[src/rtl/axi_ic_pkg.sv]
// Shared AXI interconnect constants: B-channel response codes and default ID geometry.
package axi_ic_pkg;

  localparam logic [1:0] BRESP_OKAY   = 2'b00;
  localparam logic [1:0] BRESP_EXOKAY = 2'b01;
  localparam logic [1:0] BRESP_SLVERR = 2'b10;
  localparam logic [1:0] BRESP_DECERR = 2'b11;

  localparam int ID_W_DEF  = 4;
  localparam int MST_W_DEF = 2;
  localparam int ERR_W_DEF = 8;

  // SLVERR and DECERR share bit 1; OKAY and EXOKAY have it clear.
  function automatic logic is_err(input logic [1:0] resp);
    return resp[1];
  endfunction

endpackage

[src/rtl/wr_resp_arb_s4_if.sv]
// Write-response bundle between four slave B channels and one master B channel.
interface wr_resp_arb_s4_if
  import axi_ic_pkg::*;
#(
  parameter int ID_W = ID_W_DEF
);
  logic [ID_W-1:0] bid_s1;
  logic [ID_W-1:0] bid_s2;
  logic [ID_W-1:0] bid_s3;
  logic [ID_W-1:0] bid_s4;
  logic [1:0]      bresp_s1;
  logic [1:0]      bresp_s2;
  logic [1:0]      bresp_s3;
  logic [1:0]      bresp_s4;
  logic            bvalid_s1;
  logic            bvalid_s2;
  logic            bvalid_s3;
  logic            bvalid_s4;
  logic            bready_s1;
  logic            bready_s2;
  logic            bready_s3;
  logic            bready_s4;
  logic [ID_W-1:0] bid_m;
  logic [1:0]      bresp_m;
  logic            bvalid_m;
  logic            bready_m;

  // Environment side: drives slave responses and master ready.
  modport master (
    output bid_s1, bid_s2, bid_s3, bid_s4,
    output bresp_s1, bresp_s2, bresp_s3, bresp_s4,
    output bvalid_s1, bvalid_s2, bvalid_s3, bvalid_s4,
    input  bready_s1, bready_s2, bready_s3, bready_s4,
    input  bid_m, bresp_m, bvalid_m,
    output bready_m
  );

  // Arbiter side.
  modport slave (
    input  bid_s1, bid_s2, bid_s3, bid_s4,
    input  bresp_s1, bresp_s2, bresp_s3, bresp_s4,
    input  bvalid_s1, bvalid_s2, bvalid_s3, bvalid_s4,
    output bready_s1, bready_s2, bready_s3, bready_s4,
    output bid_m, bresp_m, bvalid_m,
    input  bready_m
  );

endinterface

[src/rtl/rr_arb4.sv]
// Combinational 4-way round-robin grant: search starts just after the last granted index.
module rr_arb4 (
  input  logic [3:0] req,
  input  logic [1:0] ptr,
  output logic [3:0] gnt
);

  logic [1:0] idx_s;
  logic       found_s;

  // First requester in order ptr+1, ptr+2, ptr+3, ptr wins.
  always_comb begin
    gnt     = 4'b0000;
    idx_s   = 2'd0;
    found_s = 1'b0;
    for (int k = 1; k <= 4; k++) begin
      idx_s = ptr + 2'(k);
      if (!found_s && req[idx_s]) begin
        gnt[idx_s] = 1'b1;
        found_s    = 1'b1;
      end else begin
        found_s = found_s;
      end
    end
  end

endmodule

[src/rtl/wr_resp_arb_s4.sv]
// Fair B-channel arbiter for one master port: four slaves, round-robin, one registered output slot,
// saturating error-response counter.
module wr_resp_arb_s4
  import axi_ic_pkg::*;
#(
  parameter int ID_W  = ID_W_DEF,
  parameter int MST_W = MST_W_DEF,
  parameter int ERR_W = ERR_W_DEF
) (
  input  logic                 aclk,
  input  logic                 areset,
  input  logic [MST_W-1:0]     sel,
  wr_resp_arb_s4_if.slave      bus,
  output logic [ERR_W-1:0]     err_cnt
);

  localparam logic [ERR_W-1:0] ERR_MAX = '1;

  logic [ID_W-1:0]  bid_a_s [4];
  logic [1:0]       bresp_a_s [4];
  logic [3:0]       bvalid_s;
  logic [3:0]       req_s;
  logic [3:0]       gnt_s;
  logic             acc_s;
  logic [1:0]       win_idx_s;
  logic [ID_W-1:0]  win_id_s;
  logic [1:0]       win_resp_s;

  logic [1:0]       ptr_r;
  logic [ID_W-1:0]  bid_m_r;
  logic [1:0]       bresp_m_r;
  logic             bvalid_m_r;
  logic [ERR_W-1:0] err_cnt_r;

  assign bid_a_s[0]   = bus.bid_s1;
  assign bid_a_s[1]   = bus.bid_s2;
  assign bid_a_s[2]   = bus.bid_s3;
  assign bid_a_s[3]   = bus.bid_s4;
  assign bresp_a_s[0] = bus.bresp_s1;
  assign bresp_a_s[1] = bus.bresp_s2;
  assign bresp_a_s[2] = bus.bresp_s3;
  assign bresp_a_s[3] = bus.bresp_s4;
  assign bvalid_s     = {bus.bvalid_s4, bus.bvalid_s3, bus.bvalid_s2, bus.bvalid_s1};

  // A slave only competes when its response is routed to this master.
  always_comb begin
    req_s = 4'b0000;
    for (int i = 0; i < 4; i++) begin
      req_s[i] = bvalid_s[i] & (bid_a_s[i][ID_W-1 -: MST_W] == sel);
    end
  end

  rr_arb4 u_rr_arb4 (
    .req (req_s),
    .ptr (ptr_r),
    .gnt (gnt_s)
  );

  // Output slot can take a new response when empty or being drained this cycle.
  assign acc_s = (|req_s) & (~bvalid_m_r | bus.bready_m) & areset;

  assign bus.bready_s1 = gnt_s[0] & acc_s;
  assign bus.bready_s2 = gnt_s[1] & acc_s;
  assign bus.bready_s3 = gnt_s[2] & acc_s;
  assign bus.bready_s4 = gnt_s[3] & acc_s;

  // Winner payload selection from the one-hot grant.
  always_comb begin
    win_idx_s  = 2'd0;
    win_id_s   = '0;
    win_resp_s = 2'b00;
    case (gnt_s)
      4'b0001: win_idx_s = 2'd0;
      4'b0010: win_idx_s = 2'd1;
      4'b0100: win_idx_s = 2'd2;
      4'b1000: win_idx_s = 2'd3;
      default: win_idx_s = 2'd0;
    endcase
    win_id_s   = bid_a_s[win_idx_s];
    win_resp_s = bresp_a_s[win_idx_s];
  end

  // Output register, priority pointer and error counter.
  always_ff @(posedge aclk) begin
    if (!areset) begin
      ptr_r      <= 2'd3;
      bid_m_r    <= '0;
      bresp_m_r  <= 2'b00;
      bvalid_m_r <= 1'b0;
      err_cnt_r  <= '0;
    end else begin
      if (acc_s) begin
        bid_m_r    <= win_id_s;
        bresp_m_r  <= win_resp_s;
        bvalid_m_r <= 1'b1;
        ptr_r      <= win_idx_s;
      end else if (bvalid_m_r && bus.bready_m) begin
        bvalid_m_r <= 1'b0;
      end else begin
        bvalid_m_r <= bvalid_m_r;
      end
      if (bvalid_m_r && bus.bready_m && is_err(bresp_m_r) && (err_cnt_r != ERR_MAX)) begin
        err_cnt_r <= err_cnt_r + {{(ERR_W-1){1'b0}}, 1'b1};
      end else begin
        err_cnt_r <= err_cnt_r;
      end
    end
  end

  assign bus.bid_m    = bid_m_r;
  assign bus.bresp_m  = bresp_m_r;
  assign bus.bvalid_m = bvalid_m_r;
  assign err_cnt      = err_cnt_r;

endmodule

[src/flat_wrapper.sv]
// flat-port wrapper written by rule: the top's interface ports become plain ports
module wr_resp_arb_s4_flat import axi_ic_pkg::*;
#(
  parameter int ID_W  = ID_W_DEF,
  parameter int MST_W = MST_W_DEF,
  parameter int ERR_W = ERR_W_DEF
)
  (aclk, areset, sel, err_cnt, bus_bid_s1, bus_bid_s2, bus_bid_s3, bus_bid_s4, bus_bresp_s1, bus_bresp_s2, bus_bresp_s3, bus_bresp_s4, bus_bvalid_s1, bus_bvalid_s2, bus_bvalid_s3, bus_bvalid_s4, bus_bready_s1, bus_bready_s2, bus_bready_s3, bus_bready_s4, bus_bid_m, bus_bresp_m, bus_bvalid_m, bus_bready_m);
  wr_resp_arb_s4_if #(.ID_W(ID_W)) bus_i ();
  input  logic aclk;
  input  logic areset;
  input  logic [MST_W-1:0] sel;
  output logic [ERR_W-1:0] err_cnt;
  input wire logic [$bits(bus_i.bid_s1)-1:0] bus_bid_s1;
  input wire logic [$bits(bus_i.bid_s2)-1:0] bus_bid_s2;
  input wire logic [$bits(bus_i.bid_s3)-1:0] bus_bid_s3;
  input wire logic [$bits(bus_i.bid_s4)-1:0] bus_bid_s4;
  input wire logic [$bits(bus_i.bresp_s1)-1:0] bus_bresp_s1;
  input wire logic [$bits(bus_i.bresp_s2)-1:0] bus_bresp_s2;
  input wire logic [$bits(bus_i.bresp_s3)-1:0] bus_bresp_s3;
  input wire logic [$bits(bus_i.bresp_s4)-1:0] bus_bresp_s4;
  input wire logic [$bits(bus_i.bvalid_s1)-1:0] bus_bvalid_s1;
  input wire logic [$bits(bus_i.bvalid_s2)-1:0] bus_bvalid_s2;
  input wire logic [$bits(bus_i.bvalid_s3)-1:0] bus_bvalid_s3;
  input wire logic [$bits(bus_i.bvalid_s4)-1:0] bus_bvalid_s4;
  output wire logic [$bits(bus_i.bready_s1)-1:0] bus_bready_s1;
  output wire logic [$bits(bus_i.bready_s2)-1:0] bus_bready_s2;
  output wire logic [$bits(bus_i.bready_s3)-1:0] bus_bready_s3;
  output wire logic [$bits(bus_i.bready_s4)-1:0] bus_bready_s4;
  output wire logic [$bits(bus_i.bid_m)-1:0] bus_bid_m;
  output wire logic [$bits(bus_i.bresp_m)-1:0] bus_bresp_m;
  output wire logic [$bits(bus_i.bvalid_m)-1:0] bus_bvalid_m;
  input wire logic [$bits(bus_i.bready_m)-1:0] bus_bready_m;
  assign bus_i.bid_s1 = bus_bid_s1;
  assign bus_i.bid_s2 = bus_bid_s2;
  assign bus_i.bid_s3 = bus_bid_s3;
  assign bus_i.bid_s4 = bus_bid_s4;
  assign bus_i.bresp_s1 = bus_bresp_s1;
  assign bus_i.bresp_s2 = bus_bresp_s2;
  assign bus_i.bresp_s3 = bus_bresp_s3;
  assign bus_i.bresp_s4 = bus_bresp_s4;
  assign bus_i.bvalid_s1 = bus_bvalid_s1;
  assign bus_i.bvalid_s2 = bus_bvalid_s2;
  assign bus_i.bvalid_s3 = bus_bvalid_s3;
  assign bus_i.bvalid_s4 = bus_bvalid_s4;
  assign bus_bready_s1 = bus_i.bready_s1;
  assign bus_bready_s2 = bus_i.bready_s2;
  assign bus_bready_s3 = bus_i.bready_s3;
  assign bus_bready_s4 = bus_i.bready_s4;
  assign bus_bid_m = bus_i.bid_m;
  assign bus_bresp_m = bus_i.bresp_m;
  assign bus_bvalid_m = bus_i.bvalid_m;
  assign bus_i.bready_m = bus_bready_m;
  wr_resp_arb_s4 #(.ID_W(ID_W), .MST_W(MST_W), .ERR_W(ERR_W)) u_core (.aclk(aclk), .areset(areset), .sel(sel), .bus(bus_i), .err_cnt(err_cnt));
endmodule
[config.mk]
export PLATFORM = asap7
export DESIGN_NAME = wr_resp_arb_s4_flat
export DESIGN_NICKNAME = d
export VERILOG_FILES = /design/src/rtl/axi_ic_pkg.sv /design/src/rtl/wr_resp_arb_s4_if.sv /design/src/rtl/rr_arb4.sv /design/src/rtl/wr_resp_arb_s4.sv /design/src/flat_wrapper.sv
export SDC_FILE = /design/constraint.sdc
export NUM_CORES = 1
export LEC_CHECK = 0
export CAP_MARGIN = 20
export CORE_ASPECT_RATIO = 1.2
export CORE_MARGIN = 2
export CORE_UTILIZATION = 55
export CORNER = TC
export DETAILED_ROUTE_END_ITERATION = 6
export DONT_BUFFER_PORTS = 1
export GPL_TIMING_DRIVEN = 1
export PLACE_DENSITY = 0.87
export SETUP_SLACK_MARGIN = 40.0
export SLEW_MARGIN = 30
export SYNTH_ARGS = -nofsm -noshare
export SYNTH_HDL_FRONTEND = slang
export SYNTH_SLANG_ARGS = --single-unit
[constraint.sdc]
# times in ps, capacitances in fF
create_clock -name aclk -period 250 [get_ports aclk]
set_clock_uncertainty 5 [all_clocks]
set_input_delay 12.5 -clock aclk [delete_from_list [all_inputs] [get_ports aclk]]
set_output_delay 12.5 -clock aclk [all_outputs]
set_load 0.5 [all_outputs]
# Yosys cells after proc, flatten, opt, wreduce, memory -nomap -nowiden
# Index checks and enable logic that the tools add are counted.
# word_totals
romBits	0
memories	0
mem_bits_rw	0
in_bits	33
latchBits	0
ff_bits	17
output_inout_bits	19
# op_classes
n_mux	32
n_reduce_logical	15
magnitude_cmp	9
n_eq_ne	8
shift	0
add_sub_neg	4
div_mod_pow	0
mul	0
n_bitwise	16
# op_table
op	count
2-to-1 mux 4 bit	6
2-to-1 mux 1 bit	13
less-than comparator 2 x 3 -> 1 bit, second input constant	4
OR 4 bit	3
bitwise AND 1 bit	10
logical AND 1 bit	10
adder 8 x 1 -> 8 bit, second input constant	1
binary-select mux 1 bit (select 2 bit)	4
binary-select mux 4 bit (select 2 bit)	1
demux 1 bit (select 2 bit)	4
equality test 2 bit	4
greater-or-equal comparator 2 x 1 -> 1 bit, second input constant	4
inequality test 8 bit, second input constant	1
one-hot mux 2 bit (3 select lines)	1
adder 2 bit, second input constant	2
binary-select mux 2 bit (select 2 bit)	1
equality test 4 x 2 -> 1 bit, second input constant	1
equality test 4 x 3 -> 1 bit, second input constant	1
equality test 4 bit, second input constant	1
2-to-1 mux 2 bit	2
OR reduction 4 bit	1
greater-or-equal comparator 3 bit, second input constant	1
logical NOT 1 bit	3
NOT 2 -> 3 bit	1
other kinds (4)	4

# Longest topological paths before layout
# Gate-level depths: netlist of run 1.
# depth
word_depth	20
depth_mapped	7

# Hierarchy
# A second synthesis of run 1 with hierarchy kept.
# hier_totals
cells_unflattened	170
area_unflattened_um2	19.931
# by_module_without_submodules
module	n_inst	cells_per_inst	area_each_um2
wr_resp_arb_s4	1	150	18.006
rr_arb4	1	20	1.925

# Worst setup path after synthesis of run 1
# No wires, ideal clock.
# synth_timing
kind	register -> register
from	reg u_core.ptr_r[1]
to	reg u_core.bid_m_r[0] (netlist: u_core.bus.bid_m[0])
n_path_buf	2
arrival_ps	262.5
required_time_ps	238.5
setup_time_ps	6.5
slack_ps	-24.0
path_stages_with_launch	8
synth_period_minus_slack_ps	274.0
cell_sequence	DFFHQNx1 > BUFx8 > INVx1 > AOI221x1 > OA21x2 > BUFx4f > OA221x2 > AO221x2
# synth_via
elab_chain_len	19
word_cells_on_any_way	55
classes_between	add/sub: 3; order compare: 8; eq/ne: 3; mux: 27; bitwise: 4; reduce/logical: 10
# synth_lines
item	line	source
start: declaration	wr_resp_arb_s4.sv:29	logic [1:0] ptr_r;
start signal: assignment	wr_resp_arb_s4.sv:96	ptr_r <= win_idx_s;
parallel branches: the longest is 12 deep, another holds less-than comparator 2 x 3 -> 1 bit	--	
2-to-1 mux 4 bit (*)	rr_arb4.sv:18	if (!found_s && req[idx_s]) begin
equality test 4 bit, or another cell as far along	wr_resp_arb_s4.sv:72	case (gnt_s)
one-hot mux 2 bit (3 select lines) (*)	wr_resp_arb_s4.sv:72	
NOT 2 -> 3 bit (implied by the code) (*)	wr_resp_arb_s4.sv:79	win_id_s = bid_a_s[win_idx_s];
binary-select mux 4 bit (select 2 bit) (*)	wr_resp_arb_s4.sv:79	
2-to-1 mux 4 bit (implied by the code) (*) (2 in series)	wr_resp_arb_s4.sv:79	
end signal: assignment	wr_resp_arb_s4.sv:93	bid_m_r <= win_id_s;
end: declaration	wr_resp_arb_s4.sv:30	logic [ID_W-1:0] bid_m_r;
# Mark *: on every way between the ends. The select of a mux whose other input is x is not followed.
# A chain may end at the register's enable or synchronous reset.

# Final worst setup path of run 1
# layout_timing
from	reg u_core.ptr_r[0]
to	reg u_core.bid_m_r[0] (netlist: u_core.bus.bid_m[0])
# The elaborated chain is that of the path after synthesis.

==> results.yml, run 1 <==
setup_path:
  crit_fanout: 6
  worstSetupEndpointType: "flip-flop"
  cp_slowest_stage_delay_ps: 77
  required_ps: 287
  cp-start-kind: "flip-flop"
  cp_common_cell: "BUFx3"
  critPathKind: "reg -> reg"
  crit_chain: "BUFx3, AOI221x1, BUFx3, OA211x2, AO21x1, AO221x2"
  cp.arrival_ps: 306
  worst_path_max_delay_cell: "DFFHQNx1"
layout:
  fin_area_sq_um: 26.5
  areaGrowthSynthToFinish_pct: 32.6
  mostFrequentLayoutCells: "32 x BUFx3, 27 x BUFx2, 20 x INVx1"
  layout_commonest_cell: "BUFx3"
  layout-drive-gt1-share_pct: 59.9
  fillers: 138
  n_antenna_cell: 0
  fin_nets: 241
clocking:
  cts_tree: "done"
  cts_buffers: 3
  insertion_delay_ps: 44
  clk_pin_slew_ps: 29
  clockRootBuffer: "BUFx2"
  h-tree-depth: 1
  cts_sinks: 17
  cts_buffer_depth: 2
synth:
  synth_seq_cells: 17
  yosysTopAreaCell: "DFFHQNx1"
  syn_inst: 149
  synth_top_area_share_pct: 24.8
  synth_area_sq_um: 20.0
  synth.area.top_cells: "DFFHQNx1 25%, OA221x2 7.0%, XOR2x2 6.4%"
  synthesis.nets: 182
  synth_cell_types: 30
  ys_seq_area_share_pct: 24.8
  synth_warnings: 1
  avgSynthCellArea_sq_um: 0.134
die:
  core-area_sq_um: 33.5
  row_count: 23
  dieHeight_um: 10.6
  die-area_sq_um: 101
  die_x_um: 9.50
  start_util_pct: 59.6
  ios: 52
timing:
  tightest_slew_ps: 73.5
  final-max-slew-violation-count: 0
  max_freq_mhz: 3730
  tns_ps: -111
  rsz0062_at_grt: "true"
  setup_viol: 8
  maxSlewHeadroom_pct: 77.0
  hold_viol_final: 0
  worst_slack_ps: -18.4
  fin_crit_ps: 268
  timing.final.crit_share_pct: 107
place:
  place_hpwl_um: 422
  place_area_sq_um: 22.8
  io_buffers: 0
  routabilityCongestion: 0.554
route:
  routedLengthm2_um: 155
  wl_um: 564
  drt-pass1-iter-count: 4
  vias: 1732
  drtIter0Drc: 41
  wl_per_cell_um: 2.23
  vias_per_cell: 6.85
  top_layer_used: "M5"
  m3_length_um: 287
  dr_wl_m4_um: 78
  ant_nets: 0
  drc: 0
job:
  cap_violations: 0
grt:
  grt-ovfl-total: 0
  grt_max_degree: 13
  grtUsageTotal_pct: 6.72
  grt_pass1_vias: 1739
  grt_pass1_wl_um: 864
worst_hold_path:
  hp-class: "in -> reg"
power_and_ir_drop:
  peakVddDrop_uv: 6200
  total_power_mw: 0.268
  power_density_mw_per_mm2: 10100
  power.leakage_nw: 25.0
status:
  violations: "negative setup slack"
  outcome: "finished, violations left"
==> area by class of cell <==
type	count	area [sq um]	area share, %
clock buffers	4	0.292	1.10
inverters	22	1.02	3.85
multi-input cells	104	13.6	51.5
flip-flops and latches	17	4.97	18.8
well taps	46	1.34	5.07
repair buffers	60	5.21	19.7
==> worst paths after layout <==
| kind | from | endpoint | slack [ps] | depth (start not counted) |
|---|---|---|---|---|
| setup / recovery | u_core.ptr_r[0] | u_core.bus.bid_m[0] | -18 | 6 |
| hold reg to reg | u_core.err_cnt[7] | u_core.err_cnt[7] | 70 | 2 |
| hold / removal | bus_bresp_s4[0] | u_core.bus.bresp_m[0] | 5 | 3 |
| setup reg to reg | u_core.ptr_r[0] | u_core.bus.bid_m[0] | -18 | 6 |
==> sequential cells by signal (all words and copies together) (netlist names) <==
register and flops:
u_core.bus.bid_m 4, u_core.bus.bvalid_m 1, u_core.err_cnt 8, u_core.bus.bresp_m 2, u_core.ptr_r 2
==> synthesized netlist by cell type <==
master / instances
BUFx4f: 1
AND3x1: 5
AO32x1: 1
XOR2x2: 8
AND5x1: 1
AO211x2: 2
OR3x1: 6
OA31x2: 1
OR3x2: 1
OR4x1: 3
INVx1: 22
NOR2x1: 3
NOR3x1: 3
NOR3x2: 2
XNOR2x2: 4
BUFx8: 2
NAND2x1: 5
AO221x2: 5
DFFHQNx1: 17
OA211x2: 9
AOI21x1: 5
BUFx6f: 1
AND4x1: 2
AND2x2: 9
OA221x2: 6
AOI221x1: 3
BUFx2: 2
OAI21x1: 1
OA21x2: 7
AO21x1: 12
==> worst max-delay path, delay by kind of cell (launching register included) <==
| family | cells | cell delay, ps |
|---|---|---|
| flops | 1 | 77 |
| compound gates | 4 | 121 |
| buf+inv | 2 | 62 |
==> logic make-up after synthesis <==
family	synth area share [%]
flip-flops	24.8
AO/OA/AOI/OAI	35.7
XOR/XNOR	9.64
buffers and inverters	8.61
AND/OR/NAND/NOR	21.2
==> report_power, final <==
| group | internal [mW] | total [mW] | switching [mW] |
|---|---|---|---|
| logic | 0.0685 | 0.129 | 0.0606 |
| registers | 0.0928 | 0.0982 | 0.00538 |
| clock network | 0.0163 | 0.0410 | 0.0247 |
| total | 0.178 | 0.268 | 0.0907 |
==> timing repair <==
| item | 4_1_cts | 5_1_grt |
|---|---|---|
| resized for setup | 8 | 1 |
| setup endpoints to repair | 20 | 20 |
| hold buffers | 23 | 0 |
| pin swaps | 23 | 4 |
| setup buffers | 14 | 0 |
| endpoints found under the hold margin | 17 | 0 |
==> layer usage <==
layer	vias up	track usage (%)
M5	0	3.73
M2	928	10.4
M4	26	3.86
M7	-	0
M3	121	14.7
M6	0	0
M1	657	-
==> metrics by stage <==
stage | hold WS, ps | setup WS [ps] | cells | util, %
global placement | 11.0 | -6.14 | 212 | 68.1
CTS | 4.11 | -10.7 | 253 | 78.8
finish | 4.84 | -18.4 | 253 | 79.0
detailed placement | 11.4 | -11.6 | 212 | 68.1
floorplan | 26.0 | -4.95 | 149 | -
global route | 2.54 | -24.8 | 253 | 79.0
Note: power is estimated with default switching activity, not from simulation.
==> inputs of run 2 (changes only) <==
--- a/config.mk
+++ b/config.mk
@@ -6,8 +6,8 @@
 export NUM_CORES = 1
 export LEC_CHECK = 0
 export CAP_MARGIN = 20
-export CORE_ASPECT_RATIO = 1.2
-export CORE_MARGIN = 2
+export CORE_ASPECT_RATIO = 1.5
+export CORE_MARGIN = 2.5
 export CORE_UTILIZATION = 55
 export CORNER = TC
 export DETAILED_ROUTE_END_ITERATION = 6
@@ -18,4 +18,6 @@
 export SLEW_MARGIN = 30
 export SYNTH_ARGS = -nofsm -noshare
 export SYNTH_HDL_FRONTEND = slang
+export SYNTH_HIERARCHICAL = 1
+export SYNTH_MINIMUM_KEEP_SIZE = 0
 export SYNTH_SLANG_ARGS = --single-unit
==> results.yml, run 2 <==
status:
  outcome: "finished, violations left"
  violations: "negative setup slack"
layout:
  areaGrowthSynthToFinish_pct: 21.6
  n_antenna_cell: 0
  utilization_pct: 71.0
  mostFrequentLayoutCells: "26 x INVx1, 17 x DFFHQNx1, 16 x BUFx3"
  final_cells: 247
  layout_commonest_cell: "INVx1"
  layout-drive-gt1-share_pct: 48.2
  fin_nets: 229
  largest_register_ff_count: 8
timing:
  max_freq_mhz: 3180
  final-max-slew-violation-count: 0
  worst_slack_ps: -64.9
  maxSlewHeadroom_pct: 74.4
  fin_crit_ps: 315
  rsz0062_at_grt: "true"
  hold_viol_final: 0
  setup_viol: 9
  tightest_slew_ps: 81.9
  timing.final.crit_share_pct: 126
die:
  die-area_sq_um: 123
  start_util_pct: 58.4
  ios: 52
  core-area_sq_um: 34.1
  die_x_um: 9.92
  row_count: 26
  dieHeight_um: 12.4
job:
  cap_violations: 0
worst_hold_path:
  hp-class: "in -> reg"
power_and_ir_drop:
  total_power_mw: 0.262
  peakVddDrop_uv: 4430
  power.leakage_nw: 23.7
  power_density_mw_per_mm2: 10800
synth:
  synth_top_area_share_pct: 24.9
  ys_seq_area_share_pct: 24.9
  synthesis.nets: 203
  synth_warnings: 34
  avgSynthCellArea_sq_um: 0.117
  synth_most_common_cell: "INVx1"
  ys.flop_type: "DFFHQNx1"
  synth_cell_types: 29
  synth_seq_cells: 17
  synth_common_cells: "31 x INVx1, 17 x DFFHQNx1, 16 x AND2x2"
  yosysTopAreaCell: "DFFHQNx1"
  synth.area.top_cells: "DFFHQNx1 25%, XOR2x2 7.2%, AND2x2 7.0%"
  ys_async_sr_fraction_pct: 0
  synth_area_sq_um: 19.9
  syn_inst: 170
setup_path:
  required_ps: 279
  crit_fanout: 8
  cp-start-kind: "flip-flop"
  cp.arrival_ps: 344
  critPathKind: "reg -> reg"
  worstSetupEndpointType: "flip-flop"
route:
  ant_nets: 0
  drt-pass1-iter-count: 4
  dr_wl_m4_um: 105
  wl_um: 491
  top_layer_used: "M5"
  vias: 1601
  m3_length_um: 220
  vias_per_cell: 6.48
  drtIter0Drc: 34
  wl_per_cell_um: 1.99
  routedLengthm2_um: 127
  drc: 0
grt:
  grtUsageTotal_pct: 4.75
  grt_pass1_vias: 1544
  grt-ovfl-total: 0
  grt_pass1_wl_um: 744
  grt_max_degree: 17
clocking:
  clockRootBuffer: "BUFx2"
  cts_buffer_depth: 2
  cts_buffers: 3
  insertion_delay_ps: 45
  cts_tree: "done"
  cts_sinks: 17
  clk_pin_slew_ps: 28
  h-tree-depth: 1
place:
  io_buffers: 0
  dp_cells: 229
  place_hpwl_um: 410
  routabilityCongestion: 0.531
[run 2: cell count changes after synthesis, moves of 4 or more]
cell,change
OA21x2,+4
AO221x1,+6
INVx1,+9
OA221x2,-6
XNOR2x1,+5
AND2x2,+7
AO221x2,-5
AO21x2,+4
AND3x1,+4
[run 2: cell type report]
class	count	area, sq um
clock buffer	4	0.423
tap	52	1.52
inverter	32	1.50
sequential	17	4.96
fill	151	9.89
multi-input combinational	114	13.1
timing repair buffer	28	2.71
[run 2: repair_timing]
| action | CTS | global route |
|---|---|---|
| pin swaps | 16 | 7 |
| endpoints found under the hold margin | 17 | 1 |
| setup buffers | 7 | 1 |
| hold buffers | 4 | 2 |
| resized for setup | 10 | 2 |
| setup endpoints to repair | 20 | 20 |
[run 2: logic make-up after synthesis]
logic type,count (synthesis),synth area share (%)
simple gates,48,23.8
flops,17,24.9
xor+xnor,15,12.4
buf+inv,39,10.8
compound gates,51,28.2
[run 2: path summary, 6_finish.rpt]
kind / start / to / slack [ps] / depth (start not counted)
setup / recovery: u_core/ptr_r[1] / u_core/bus.bresp_m[1] / -65 / 9
hold / removal: bus_bready_m / u_core/err_cnt[6] / 2 / 4
setup reg to reg: u_core/ptr_r[1] / u_core/bus.bresp_m[1] / -65 / 9
hold reg to reg: u_core/err_cnt[7] / u_core/err_cnt[6] / 51 / 1
[run 2: power breakdown]
| part | switching, mW | total (mW) | internal [mW] |
|---|---|---|---|
| Clock | 0.0250 | 0.0541 | 0.0291 |
| Combinational | 0.0526 | 0.112 | 0.0597 |
| Sequential | 0.00339 | 0.0957 | 0.0923 |
| Total | 0.0810 | 0.262 | 0.181 |
[run 2: layer usage]
layer,vias up,track usage (%)
M5,0,2.42
M3,119,9.25
M7,-,0
M6,0,0
M1,618,-
M4,29,5.68
M2,835,6.28
[run 2: critical path, cell delays in order (launching register included)]
cell and delay (ps):
DFFHQNx1 64, INVx3 21, AO21x1 25, AO32x1 38
XOR2x2 46, BUFx6f 23, AND3x1 25, AO21x1 18
OA21x2 21, AO21x1 18
[run 2: metrics by stage]
stage          setup WS, ps  hold slack, ps  setup TNS [ps]  instance area (sq um)
4_1_cts               -64.7           0.111            -450                   23.9
2_1_floorplan         -78.3            24.3            -501                   20.0
5_1_grt               -72.4            1.22            -521                   24.2
6_report              -64.9            2.48            -453                   24.2
3_3_place_gp          -96.3            12.8            -695                   22.1
3_5_place_dp           -101            13.4            -733                   22.1
